[src/rtl/uart_pkg.sv]
// uart_pkg -- definitions shared by the UART transmitter and the future receiver.
//
// Contents:
//   uart_state_t    frame-sequencing state encoding (IDLE, ARM, START, DATA, PARITY, STOP)
//   STOP_BITS_*     the legal stop-bit counts
//   DATA_BITS_*     the legal range of data bits per frame
//   parity_calc()   parity bit of a data word; even or odd selected by the caller
package uart_pkg;

  typedef enum logic [2:0] {
    ST_IDLE   = 3'd0,
    ST_ARM    = 3'd1,
    ST_START  = 3'd2,
    ST_DATA   = 3'd3,
    ST_PARITY = 3'd4,
    ST_STOP   = 3'd5
  } uart_state_t;

  localparam int STOP_BITS_ONE = 1;
  localparam int STOP_BITS_TWO = 2;

  localparam int DATA_BITS_MIN = 5;
  localparam int DATA_BITS_MAX = 8;

  // The caller zero-extends narrower words, so the unused upper bits do not
  // change the XOR reduction.
  function automatic logic parity_calc(input logic [7:0] data, input logic odd);
    return (^data) ^ odd;
  endfunction

endpackage

[src/rtl/uart_tx.sv]
// uart_tx -- UART serial transmitter driven by an external baud enable.
//
// Accepts one word per valid/ready handshake. It sends the word on tx as:
//   start bit (0), DATA_BITS data bits LSB-first, optional parity bit, and
//   STOP_BITS stop bits (1).
// Bit boundaries come only from baud_tick. This block contains no divider.
//
// Parameters:
//   DATA_BITS   data bits per frame, 5..8
//   STOP_BITS   stop bits per frame, 1 or 2
//   PARITY_EN   1 = append a parity bit after the data bits
//   PARITY_ODD  with PARITY_EN=1: 1 = odd parity, 0 = even parity
//
// Ports:
//   clk        system clock, all logic on the rising edge
//   rst        synchronous active-high reset; aborts any frame in flight
//   baud_tick  one-clk pulse per bit period
//   tx_data    word to send, sampled on the handshake
//   tx_valid   upstream has a word
//   tx_ready   high only while idle
//   tx         serial line, idle high, registered
//   tx_busy    high from the cycle after acceptance until the return to idle
//   tx_done    one-clk pulse as the last stop bit completes
module uart_tx
  import uart_pkg::*;
#(
  parameter int DATA_BITS  = 8,
  parameter int STOP_BITS  = 1,
  parameter int PARITY_EN  = 0,
  parameter int PARITY_ODD = 0
) (
  input  logic                 clk,
  input  logic                 rst,
  input  logic                 baud_tick,
  input  logic [DATA_BITS-1:0] tx_data,
  input  logic                 tx_valid,
  output logic                 tx_ready,
  output logic                 tx,
  output logic                 tx_busy,
  output logic                 tx_done
);

  generate
    if (DATA_BITS < DATA_BITS_MIN || DATA_BITS > DATA_BITS_MAX) begin : g_bad_data_bits
      $error("uart_tx: DATA_BITS must be in 5..8");
    end
    if (STOP_BITS != STOP_BITS_ONE && STOP_BITS != STOP_BITS_TWO) begin : g_bad_stop_bits
      $error("uart_tx: STOP_BITS must be 1 or 2");
    end
  endgenerate

  localparam logic [2:0] LAST_BIT  = 3'(DATA_BITS - 1);
  localparam logic       LAST_STOP = 1'(STOP_BITS - 1);

  uart_state_t          state_reg;
  logic [DATA_BITS-1:0] shreg_reg;
  logic                 parity_reg;
  logic [2:0]           bit_cnt_reg;
  logic                 stop_cnt_reg;
  logic                 tx_reg;
  logic                 ready_reg;
  logic                 busy_reg;
  logic                 done_reg;

  logic [7:0] data_ext;
  assign data_ext = 8'(tx_data);

  assign tx       = tx_reg;
  assign tx_ready = ready_reg;
  assign tx_busy  = busy_reg;
  assign tx_done  = done_reg;

  always_ff @(posedge clk) begin
    if (rst) begin
      state_reg    <= ST_IDLE;
      shreg_reg    <= '0;
      parity_reg   <= 1'b0;
      bit_cnt_reg  <= '0;
      stop_cnt_reg <= 1'b0;
      tx_reg       <= 1'b1;
      ready_reg    <= 1'b1;
      busy_reg     <= 1'b0;
      done_reg     <= 1'b0;
    end else begin
      done_reg <= 1'b0;
      case (state_reg)
        ST_IDLE: begin
          // A tick arriving in the acceptance cycle is ignored here. ARM
          // then waits for the next tick, so the start bit lasts a full period.
          if (tx_valid && ready_reg) begin
            shreg_reg    <= tx_data;
            parity_reg   <= parity_calc(data_ext, PARITY_ODD != 0);
            bit_cnt_reg  <= '0;
            stop_cnt_reg <= 1'b0;
            ready_reg    <= 1'b0;
            busy_reg     <= 1'b1;
            state_reg    <= ST_ARM;
          end
        end
        ST_ARM: begin
          if (baud_tick) begin
            tx_reg    <= 1'b0;
            state_reg <= ST_START;
          end
        end
        ST_START: begin
          if (baud_tick) begin
            tx_reg    <= shreg_reg[0];
            state_reg <= ST_DATA;
          end
        end
        ST_DATA: begin
          if (baud_tick) begin
            if (bit_cnt_reg == LAST_BIT) begin
              if (PARITY_EN != 0) begin
                tx_reg    <= parity_reg;
                state_reg <= ST_PARITY;
              end else begin
                tx_reg    <= 1'b1;
                state_reg <= ST_STOP;
              end
            end else begin
              // The bit now on the line is shreg[0]. Load the next one while shifting.
              tx_reg      <= shreg_reg[1];
              shreg_reg   <= shreg_reg >> 1;
              bit_cnt_reg <= bit_cnt_reg + 3'd1;
            end
          end
        end
        ST_PARITY: begin
          if (baud_tick) begin
            tx_reg    <= 1'b1;
            state_reg <= ST_STOP;
          end
        end
        ST_STOP: begin
          if (baud_tick) begin
            if (stop_cnt_reg == LAST_STOP) begin
              ready_reg <= 1'b1;
              busy_reg  <= 1'b0;
              done_reg  <= 1'b1;
              state_reg <= ST_IDLE;
            end else begin
              stop_cnt_reg <= stop_cnt_reg + 1'b1;
            end
          end
        end
        default: begin
          tx_reg    <= 1'b1;
          ready_reg <= 1'b1;
          busy_reg  <= 1'b0;
          state_reg <= ST_IDLE;
        end
      endcase
    end
  end

endmodule

[config.mk]
export PLATFORM = asap7
export DESIGN_NAME = uart_tx
export DESIGN_NICKNAME = d
export VERILOG_FILES = /design/src/rtl/uart_pkg.sv /design/src/rtl/uart_tx.sv
export SDC_FILE = /design/constraint.sdc
export NUM_CORES = 1
export LEC_CHECK = 0
export BUFFER_PORTS_ARGS = -buffer_cell BUFx2_ASAP7_75t_R
export CAP_MARGIN = 10
export CELL_PAD_IN_SITES_DETAIL_PLACEMENT = 1
export CELL_PAD_IN_SITES_GLOBAL_PLACEMENT = 1
export CORE_ASPECT_RATIO = 1.1
export CORE_UTILIZATION = 44
export CORNER = WC
export DETAILED_ROUTE_END_ITERATION = 7
export PLACE_DENSITY = 0.85
export REMOVE_ABC_BUFFERS = 1
export SKIP_CTS_REPAIR_TIMING = 1
export SLEW_MARGIN = 20
export SYNTH_ARGS = -nofsm -noshare
export SYNTH_HDL_FRONTEND = slang
export SYNTH_SLANG_ARGS = --single-unit
[constraint.sdc]
# times in ps, capacitances in fF
create_clock -name clk -period 490 [get_ports clk]
set_clock_uncertainty 10 [all_clocks]
set_input_delay 98 -clock clk [delete_from_list [all_inputs] [get_ports clk]]
set_output_delay 98 -clock clk [all_outputs]
set_load 5 [all_outputs]
==> results of run 1 <==
==> area by class of cell <==
| cell class | instances | area (um^2) |
|---|---|---|
| timing repair buffer | 18 | 1.312 |
| fill | 222 | 14.08 |
| inverter | 12 | 0.5978 |
| sequential | 18 | 5.249 |
| clock buffer | 3 | 0.2187 |
| tap | 42 | 1.225 |
| multi-input combinational | 69 | 7.625 |
==> cell families after synthesis <==
group | count (synthesis) | synth area share
and+or+nand+nor | 35 | 0.2307
AOI/OAI and AO/OA | 33 | 0.2966
buffers and inverters | 19 | 0.09063
DFF | 18 | 0.3708
xor gates and xnor gates | 1 | 0.01133
==> worst max-delay path: cells and delay by family, from the launching register on <==
family / cells / cell delay [ps]
and+or+nand+nor: 2 / 145
AOI/OAI and AO/OA: 2 / 90
DFF: 1 / 137
==> stage by stage <==
step	area [um^2]	instances	setup WS, ps
after global routing	16.23	162	74.57
after floorplan	13.47	99	80.22
after global placement	16.01	159	92.02
after CTS	16.23	162	87.24
after detailed placement	16.01	159	90.01
final	16.23	162	85.97
==> worst max path at each step <==
stage | start | endpoint | slack [ps] | cells past startpoint
2_1_floorplan | state_reg[1]$_SDFFE_PP0P_ | bit_cnt_reg[0]$_SDFFE_PP0P_ | 80 | 5
3_3_place_gp | state_reg[1]$_SDFFE_PP0P_ | shreg_reg[7]$_SDFFE_PP0P_ | 92 | 5
3_5_place_dp | state_reg[0]$_SDFFE_PP0P_ | shreg_reg[6]$_SDFFE_PP0P_ | 90 | 4
4_1_cts | state_reg[0]$_SDFFE_PP0P_ | shreg_reg[4]$_SDFFE_PP0P_ | 87 | 4
5_1_grt | state_reg[0]$_SDFFE_PP0P_ | shreg_reg[4]$_SDFFE_PP0P_ | 75 | 4
6_report | state_reg[0]$_SDFFE_PP0P_ | shreg_reg[6]$_SDFFE_PP0P_ | 86 | 4
==> where the power goes <==
| part | internal [mW] | switching, mW | total [mW] |
|---|---|---|---|
| Clock | 0.00496 | 0.0101 | 0.0150 |
| Combinational | 0.00943 | 0.0101 | 0.0197 |
| Sequential | 0.0390 | 0.00286 | 0.0419 |
| Total | 0.0534 | 0.0230 | 0.0766 |
==> layout by cell type, fill, tap and decap left out, drive strengths merged <==
master	instances
AND2	1
AND3	5
AND4	5
AND5	2
AO21	4
AO22	2
AO33	1
AOI211	7
AOI221	1
BUF	21
DFFHQN	18
INV	12
NAND2	12
NOR2	2
OA21	6
OA211	10
OAI21	2
OR2	1
OR3	6
OR4	1
XNOR2	1
==> per-layer routing <==
metal / share of wire / vias up / GRT usage
M7: 0 / - / 0
M6: 0 / 0 / 0
M5: 0.040 / 0 / 0.02244
M4: 0.065 / 15 / 0.02073
M3: 0.51 / 37 / 0.1163
M2: 0.38 / 552 / 0.1191
M1: - / 413 / -
==> qor.yml, run 1 <==
grt:
  overflow: 0
  grt_pass1_wl_um: 427
  grt_max_degree: 17
  grt_pass1_vias: 1024
  track_usage: 0.05712
synthesis:
  seq_area_frac_synth: 0.3708
  yosysTopAreaCellShare: 0.3708
  synth_top_area_cell: "DFFHQNx1"
  syn_inst: 106
  async_reset_ff_frac: 0
  synthFlopType: "DFFHQNx1"
  synthTopCellsByArea: "DFFHQNx1 37%, AOI211x1 8.7%, OA211x2 8.2%, NAND2x1 7.4%, OA21x2 4.3%"
  synth_common_cells: "18 x DFFHQNx1, 12 x NAND2x1, 10 x OA211x2"
  ys_types: 26
  syn_area_um2: 14.16
  syn_area_per_cell_um2: 0.1336
  post-synth-top-count-cell: "DFFHQNx1"
  synth_seq_cells: 18
  synth_warnings: 1
clock_tree:
  htree_levels: 1
  tritoncts: "built"
  numCtsBuffers: 3
  clock_path_buffers: 2
  clockRootBuffer: "BUFx2"
  clkLatencyLatePin_ps: 66
  clk_pin_slew_ps: 45
  cts_sinks: 18
floorplan:
  std_cell_rows: 21
  initial_core_util: 0.4670
  coreArea_um2: 30.31
  die_h_um: 7.949
  num_io_pins: 16
  die_w_um: 7.408
  dieArea_um2: 58.89
route:
  viasPerCell: 6.278
  wl_per_cell_um: 1.525
  wl_m2_um: 94
  routed_wl_um: 247
  wl_m4_um: 16
  drtIter0Drc: 52
  ant_nets: 0
  wl_m3_um: 125
  dr.pass1.iters: 3
  vias: 1017
  drc_errors: 0
pwr:
  powerDensity_mw_per_mm2: 4721
  p_leak_nw: 174.5
  ir_worst_vdd_mv: 2.474
  power_uw: 76.61
setup_path:
  r2r_end: "shreg_reg[6]$_SDFFE_PP0P_"
  rrSetupSlack_ps: 86
  crit_slowest_cell: "DFFHQNx1"
  crit_required_ps: 526
  critPathMaxStageDelay_ps: 137
  crit_path_start_kind: "flip-flop"
  cp-end-kind: "flip-flop"
  worstPathCellList: "OR3x1 -> NAND2x1 -> OA211x2 -> AOI211x1"
  crit_type: "reg2reg"
  ff2ff_path_depth: 4
  critPathArrivalTime_ps: 440
  crit_fanout: 16
  rr_startpoint: "state_reg[0]$_SDFFE_PP0P_"
worst_hold_path:
  worstHoldPathCells: 2
  holdPathEnd: "shreg_reg[5]$_SDFFE_PP0P_"
  hp-class: "in2reg"
  hp-start: "rst"
timing:
  worst_pin_slew_ps: 191.6
  fin_tns_setup_ps: 0
  maxSlewViolCount: 0
  final_hold_viol_count: 0
  post-route-period-util: 0.8245
  timing.hold.ws_ps: 65.21
  relSlewSlack: 0.4011
  min_period_ps: 404.0
  rsz0062_at_grt: "false"
  max_freq_mhz: 2475
  finalSetupViolCount: 0
final_layout:
  nNetsFinal: 134
  drive_gt1_frac: 0.3833
  final_core_util: 0.5354
  antenna_cells: 0
  area_growth_pct: 14.63
  largest_register_ffs: 8
placed_design:
  portBuffers: 15
  hpwl_um: 188.9
  gp_congestion: 0.4600
status:
  status: "completed"
job:
  cap_violations: 0
Power figures use the tool's default switching activity.
==> inputs of run 2 (changes only) <==
- ABC_AREA: unset -> 1
- CORE_UTILIZATION: 44 -> 41
- PLACE_DENSITY: 0.85 -> 0.83
- clock period: 490 -> 339 ps (I/O delays scaled with it)
==> qor.yml, run 2 <==
status:
  status: "complete, but fails checks"
  violations: "setup timing"
synthesis:
  synth_seq_cells: 18  # unchanged
  async_reset_ff_frac: 0  # unchanged
  synth_top_area_cell: "DFFHQNx1"
  syn_area_um2: 17.89  # +26%
  syn_inst: 148  # +40%
  seq_area_frac_synth: 0.2934  # -0.07735
  post-synth-top-count-cell: "NOR2x1"
  syn_area_per_cell_um2: 0.1209  # -9.5%
  yosysTopAreaCellShare: 0.2934  # -0.07735
  synthTopCellsByArea: "DFFHQNx1 29%, AOI21x1 10%, NOR2x1 9.8%, NAND2x1 9.3%, OAI21x1 8.5%"
  synth_common_cells: "20 x NOR2x1, 19 x NAND2x1, 18 x DFFHQNx1"
  synthFlopType: "DFFHQNx1"
  ys_types: 22  # -15%
  synth_warnings: 1  # unchanged
route:
  dr.pass1.iters: 1  # -2
  drtIter0Drc: 0  # -100%
  viasPerCell: 5.502  # -12%
  drc_errors: 0  # unchanged
  wl_per_cell_um: 1.494  # -2.0%
  vias: 1337  # +31%
  routed_wl_um: 363  # +47%
  ant_nets: 0  # unchanged
setup_path:
  crit_fanout: 5  # -11
  ff2ff_path_depth: 8  # +4
  worstPathCellList: "INVx2 -> BUFx3 -> NAND3x1 -> AOI21x1 -> INVx1 -> NAND2x2 -> OAI21x1 -> AOI21x1"
  r2r_end: "state_reg[1]$_SDFFE_PP0P_"
  cp.depth: 8  # +4
  path_buf_inv: 3  # +3
  crit_slowest_cell: "DFFHQNx2"
  critPathMaxStageDelay_ps: 128  # -9 ps
  critPathTopFamily: "flip-flops"
  rrSetupSlack_ps: -42  # -128 ps
  critPathArrivalTime_ps: 419  # -21 ps
  crit_start: "state_reg[0]$_SDFFE_PP0P_"
  crit_required_ps: 377  # -149 ps
  crit_path_start_kind: "flip-flop"
  worstSetupEndpoint: "state_reg[1]$_SDFFE_PP0P_"
  cp-end-kind: "flip-flop"
  rr_startpoint: "state_reg[0]$_SDFFE_PP0P_"
  cp_common_cell: "AOI21x1"
  crit_type: "reg2reg"
final_layout:
  largest_register_ffs: 8  # unchanged
  area_growth_pct: 30.07
  layout_common_cells: "38 x BUFx2, 18 x NOR2x1, 17 x DFFHQNx1"
  regArea_um2: 5.263  # +0.28%
  nNetsFinal: 207  # +54%
  drive_gt1_frac: 0.3782  # -0.005095
  layout_commonest_cell: "BUFx2"
  antenna_cells: 0  # unchanged
  multi_input_area_um2: 11.46  # +50%
  design_area_um2: 23.27  # +43%
  nFillCells: 334  # +50%
timing:
  setup_ws_ps: -42.27  # -128.2 ps
  maxSlewViolCount: 0  # unchanged
  min_period_ps: 381.3  # -22.76 ps
  relSlewSlack: 0.7024  # +0.3012
  post-route-period-util: 1.125  # +0.3001
  fin_tns_setup_ps: -645.5  # -645.5 ps
  worst_pin_slew_ps: 95.24  # -96.40 ps
  finalSetupViolCount: 17  # +17
  max_freq_mhz: 2623  # +6.0%
  final_hold_viol_count: 0  # unchanged
  rsz0062_at_grt: "true"
  timing.hold.ws_ps: 46.64  # -18.57 ps
grt:
  grt_max_degree: 10  # -7
  track_usage: 0.06071  # +0.003595
  grt_pass1_wl_um: 560  # +31%
  grt_pass1_vias: 1312  # +28%
  overflow: 0  # unchanged
job:
  cap_violations: 0  # unchanged
pwr:
  ir_worst_vdd_mv: 2.602  # +5.2%
  powerDensity_mw_per_mm2: 13410  # +180%
  sw_frac_of_total: 0.4477  # +0.1469
  p_comb_frac: 0.621  # +0.364
  p_leak_nw: 273.1  # +57%
  clock_power_share: 0.072  # -0.124
  seqPwrFrac: 0.307  # -0.240
  power_uw: 312.0  # +310%
  p_sw_uw: 139.7  # +510%
  internal-power_uw: 172.0  # +220%
clock_tree:
  htree_levels: 1  # unchanged
  clkLatencyLatePin_ps: 67  # about the same
  numCtsBuffers: 3  # unchanged
  clockRootBuffer: "BUFx2"
  clk_pin_slew_ps: 51  # +6 ps
  clock_path_buffers: 2  # unchanged
  tritoncts: "built"
  cts_sinks: 18  # unchanged
floorplan:
  coreArea_um2: 42.28  # +39%
  num_io_pins: 16  # unchanged
  die_h_um: 8.928  # +12%
  std_cell_rows: 25  # +19%
  initial_core_util: 0.4231  # -0.04393
  dieArea_um2: 74.08  # +26%
  die_w_um: 8.298  # +12%
placed_design:
  gp_congestion: 0.4913  # +6.8%
  portBuffers: 15  # unchanged
  hpwl_um: 285.2  # +51%
  preCtsSetupSlack_ps: -50.39  # -140.4 ps
  placed_area_um2: 22.13  # +38%
worst_hold_path:
  worstHoldPathCells: 4  # +2
  hp-class: "in2reg"
## run 2: power by group through the flow
stage	registers [mW]	logic [mW]	clock network (mW)
after floorplan	0.0993	0.125	0
after global placement	0.0973	0.170	0
after detailed placement	0.0982	0.173	0
after CTS	0.0957	0.174	0.0226
after global routing	0.0971	0.203	0.0241
final	0.0958	0.194	0.0223
## run 2: worst min path at each step
stage,start,end
2_1_floorplan,rst,bit_cnt_reg[0]$_SDFFE_PP0P_
3_3_place_gp,shreg_reg[1]$_SDFFE_PP0P_,shreg_reg[1]$_SDFFE_PP0P_
3_5_place_dp,shreg_reg[1]$_SDFFE_PP0P_,shreg_reg[1]$_SDFFE_PP0P_
4_1_cts,baud_tick,tx_done$_SDFF_PP0_
5_1_grt,tx_data[7],shreg_reg[7]$_SDFFE_PP0P_
6_report,rst,shreg_reg[5]$_SDFFE_PP0P_
## run 2: routing by layer
metal  global-route usage  routed length [um]  vias to the layer above
M1                      -                   -                      568
M2                 0.1242                 147                      736
M3                 0.1315                 192                       25
M4                0.02377                  17                        8
M5                0.01310                   5                        0
M6                      0                   0                        0
M7                      0                   0                        -
## run 2: cell type report
type                    instances  area share
well taps                      50     0.06266
inverters                      19     0.03822
flip-flops and latches         18      0.2262
multi-input cells             105      0.4925
repair buffers                 48      0.1711
clock buffers                   3    0.009398
## run 2: stage by stage
stage / std cells / util
final: 243 / 0.5503
after floorplan: 142 / -
after CTS: 239 / 0.5286
after global placement: 236 / 0.5234
after global routing: 243 / 0.5503
after detailed placement: 236 / 0.5234
## run 2: cell families (layout without fill, tap and decap cells)
| family | count (synthesis) | in the layout | share of synthesized area |
|---|---|---|---|
| and+or+nand+nor | 60 | 60 | 0.3399 |
| AOI/OAI and AO/OA | 45 | 45 | 0.2771 |
| buffers and inverters | 25 | 70 | 0.08965 |
| DFF | 18 | 18 | 0.2934 |
## run 2: tightest hold or removal path: stages
cell and delay, ps:
BUFx2 22, INVx2 29, OAI21x1 18, AOI21x1 13
==> inputs of run 3 (changes only) <==
- ABC_AREA: 1 -> unset
- CORE_UTILIZATION: 41 -> 40
- PLACE_DENSITY: 0.83 -> 0.82
==> qor.yml, run 3 (synthesis gave the netlist of run 1 again) <==
placed_design:
  portBuffers: 15  # unchanged
  hpwl_um: 216.5  # -24%
  preCtsSetupSlack_ps: -17.59  # +32.80 ps
  gp_congestion: 0.4638  # -5.6%
grt:
  grt_pass1_wl_um: 463  # -17%
  overflow: 0  # unchanged
  grt_max_degree: 17  # +7
  track_usage: 0.05645  # -0.004259
  grt_pass1_vias: 1107  # -16%
final_layout:
  antenna_cells: 0  # unchanged
  layout_commonest_cell: "BUFx2"
  regArea_um2: 5.249  # -0.28%
  final_core_util: 0.5485  # -0.001831
  layout_common_cells: "38 x BUFx2, 18 x DFFHQNx1, 11 x NAND2x1"
  nFillCells: 263  # -21%
  largest_register_ffs: 8  # unchanged
  nNetsFinal: 157  # -24%
  multi_input_area_um2: 7.786  # -32%
  area_growth_pct: 29.25
  drive_gt1_frac: 0.4931  # +0.1148
timing:
  worst_pin_slew_ps: 96.50  # +1.263 ps
  max_freq_mhz: 2856  # +8.9%
  finalSetupViolCount: 12  # -5
  post-route-period-util: 1.033  # -0.09198
  relSlewSlack: 0.6984  # -0.003948
  setup_ws_ps: -11.09  # +31.18 ps
  rsz0062_at_grt: "true"
  maxSlewViolCount: 0  # unchanged
  min_period_ps: 350.1  # -31.18 ps
  final_hold_viol_count: 0  # unchanged
status:
  violations: "setup timing"
  status: "complete, but fails checks"
setup_path:
  cp.depth: 6  # -2
  crit_path_start_kind: "flip-flop"
  critPathTopFamily: "flip-flops"
  worstPathCellList: "INVx1 -> BUFx2 -> OA211x2 -> AO21x1 -> OR3x1 -> NOR2x1"
  ff2ff_path_depth: 6  # -2
  crit_required_ps: 380  # +3 ps
  crit_start: "state_reg[1]$_SDFFE_PP0P_"
  path_buf_inv: 2  # -1
  crit_slowest_cell: "DFFHQNx1"
  crit_fanout: 5  # unchanged
  critPathArrivalTime_ps: 391  # -28 ps
  rr_startpoint: "state_reg[1]$_SDFFE_PP0P_"
  crit_type: "reg2reg"
  rrSetupSlack_ps: -11  # +31 ps
  critPathMaxStageDelay_ps: 105  # -22 ps
  r2r_end: "state_reg[0]$_SDFFE_PP0P_"
  cp-end-kind: "flip-flop"
  worstSetupEndpoint: "state_reg[0]$_SDFFE_PP0P_"
route:
  drtIter0Drc: 26  # +26
  routed_wl_um: 292  # -20%
  wl_per_cell_um: 1.553  # +4.0%
  dr.pass1.iters: 2  # +1
  ant_nets: 0  # unchanged
  viasPerCell: 6.053  # +10%
  drc_errors: 0  # unchanged
  vias: 1138  # -15%
floorplan:
  die_w_um: 7.672  # -7.5%
  dieArea_um2: 63.21  # -15%
  std_cell_rows: 22  # -12%
  initial_core_util: 0.4244  # +0.001272
  die_h_um: 8.239  # -7.7%
  num_io_pins: 16  # unchanged
  coreArea_um2: 33.36  # -21%
clock_tree:
  clockRootBuffer: "BUFx2"
  clkLatencyLatePin_ps: 68  # about the same
  tritoncts: "built"
  htree_levels: 1  # unchanged
  cts_sinks: 18  # unchanged
  numCtsBuffers: 3  # unchanged
  clock_path_buffers: 2  # unchanged
  clk_pin_slew_ps: 52  # +2 ps
pwr:
  p_leak_nw: 211.9  # -22%
  powerDensity_mw_per_mm2: 6704  # -50%
  power_uw: 122.7  # -61%
  ir_worst_vdd_mv: 4.210  # +62%
worst_hold_path:
  hp-class: "in2reg"
job:
  cap_violations: 0  # unchanged
[run 3: cell count changes in the layout (fill, tap and decap cells not counted), moves of 7 or more]
cell     change
OAI21x1     -11
AO21x1       -8
NOR2x1      -16
AOI21x1     -16
OA211x2     +10
INVx1        -7
[run 3: where the power goes]
part / switching (mW) / total [mW] / internal, mW
combinational: 0.0170 / 0.0356 / 0.0184
clock: 0.0159 / 0.0272 / 0.0113
sequential: 0.00352 / 0.0599 / 0.0563
[run 3: per-layer routing]
layer | track usage | routed length [um] | vias to the layer above
M1 | - | - | 462
M2 | 0.1136 | 105 | 611
M3 | 0.1192 | 155 | 50
M4 | 0.01708 | 16 | 15
M5 | 0.02332 | 14 | 0
M6 | 0 | 0 | 0
M7 | 0 | 0 | -
[run 3: area by class of cell]
| type | instances | area share |
|---|---|---|
| Sequential cell | 18 | 0.2869 |
| Inverter | 12 | 0.03267 |
| Multi-Input combinational cell | 70 | 0.4255 |
| Timing Repair Buffer | 40 | 0.1665 |
| Clock buffer | 4 | 0.01833 |
| Tap cell | 44 | 0.07012 |
[run 3: worst min path at each step]
stage,start,end,slack [ps],cells past startpoint
detailed placement,bit_cnt_reg[2]$_SDFFE_PP0P_,bit_cnt_reg[2]$_SDFFE_PP0P_,74,1
global route,rst,shreg_reg[5]$_SDFFE_PP0P_,19,2
finish,rst,shreg_reg[5]$_SDFFE_PP0P_,17,2
global placement,shreg_reg[4]$_SDFFE_PP0P_,shreg_reg[4]$_SDFFE_PP0P_,74,1
floorplan,rst,shreg_reg[0]$_SDFFE_PP0P_,51,1
CTS,rst,shreg_reg[5]$_SDFFE_PP0P_,18,2
[run 3: worst reg2reg max path: stages (launching register included)]
cell,delay [ps]
DFFHQNx1,105
INVx1,29
BUFx2,42
OA211x2,50
AO21x1,36
OR3x1,46
NOR2x1,18
[run 3: stage by stage]
step / setup TNS (ps) / cells / instance area [um^2] / hold slack [ps]
finish: -56.62 / 188 / 18.30 / 16.68
CTS: -154.9 / 183 / 17.82 / 18.00
global route: -204.4 / 188 / 18.30 / 19.36
floorplan: -762.8 / 99 / 13.47 / 50.80
global placement: -42.94 / 179 / 17.48 / 73.58
detailed placement: -80.35 / 179 / 17.48 / 74.02
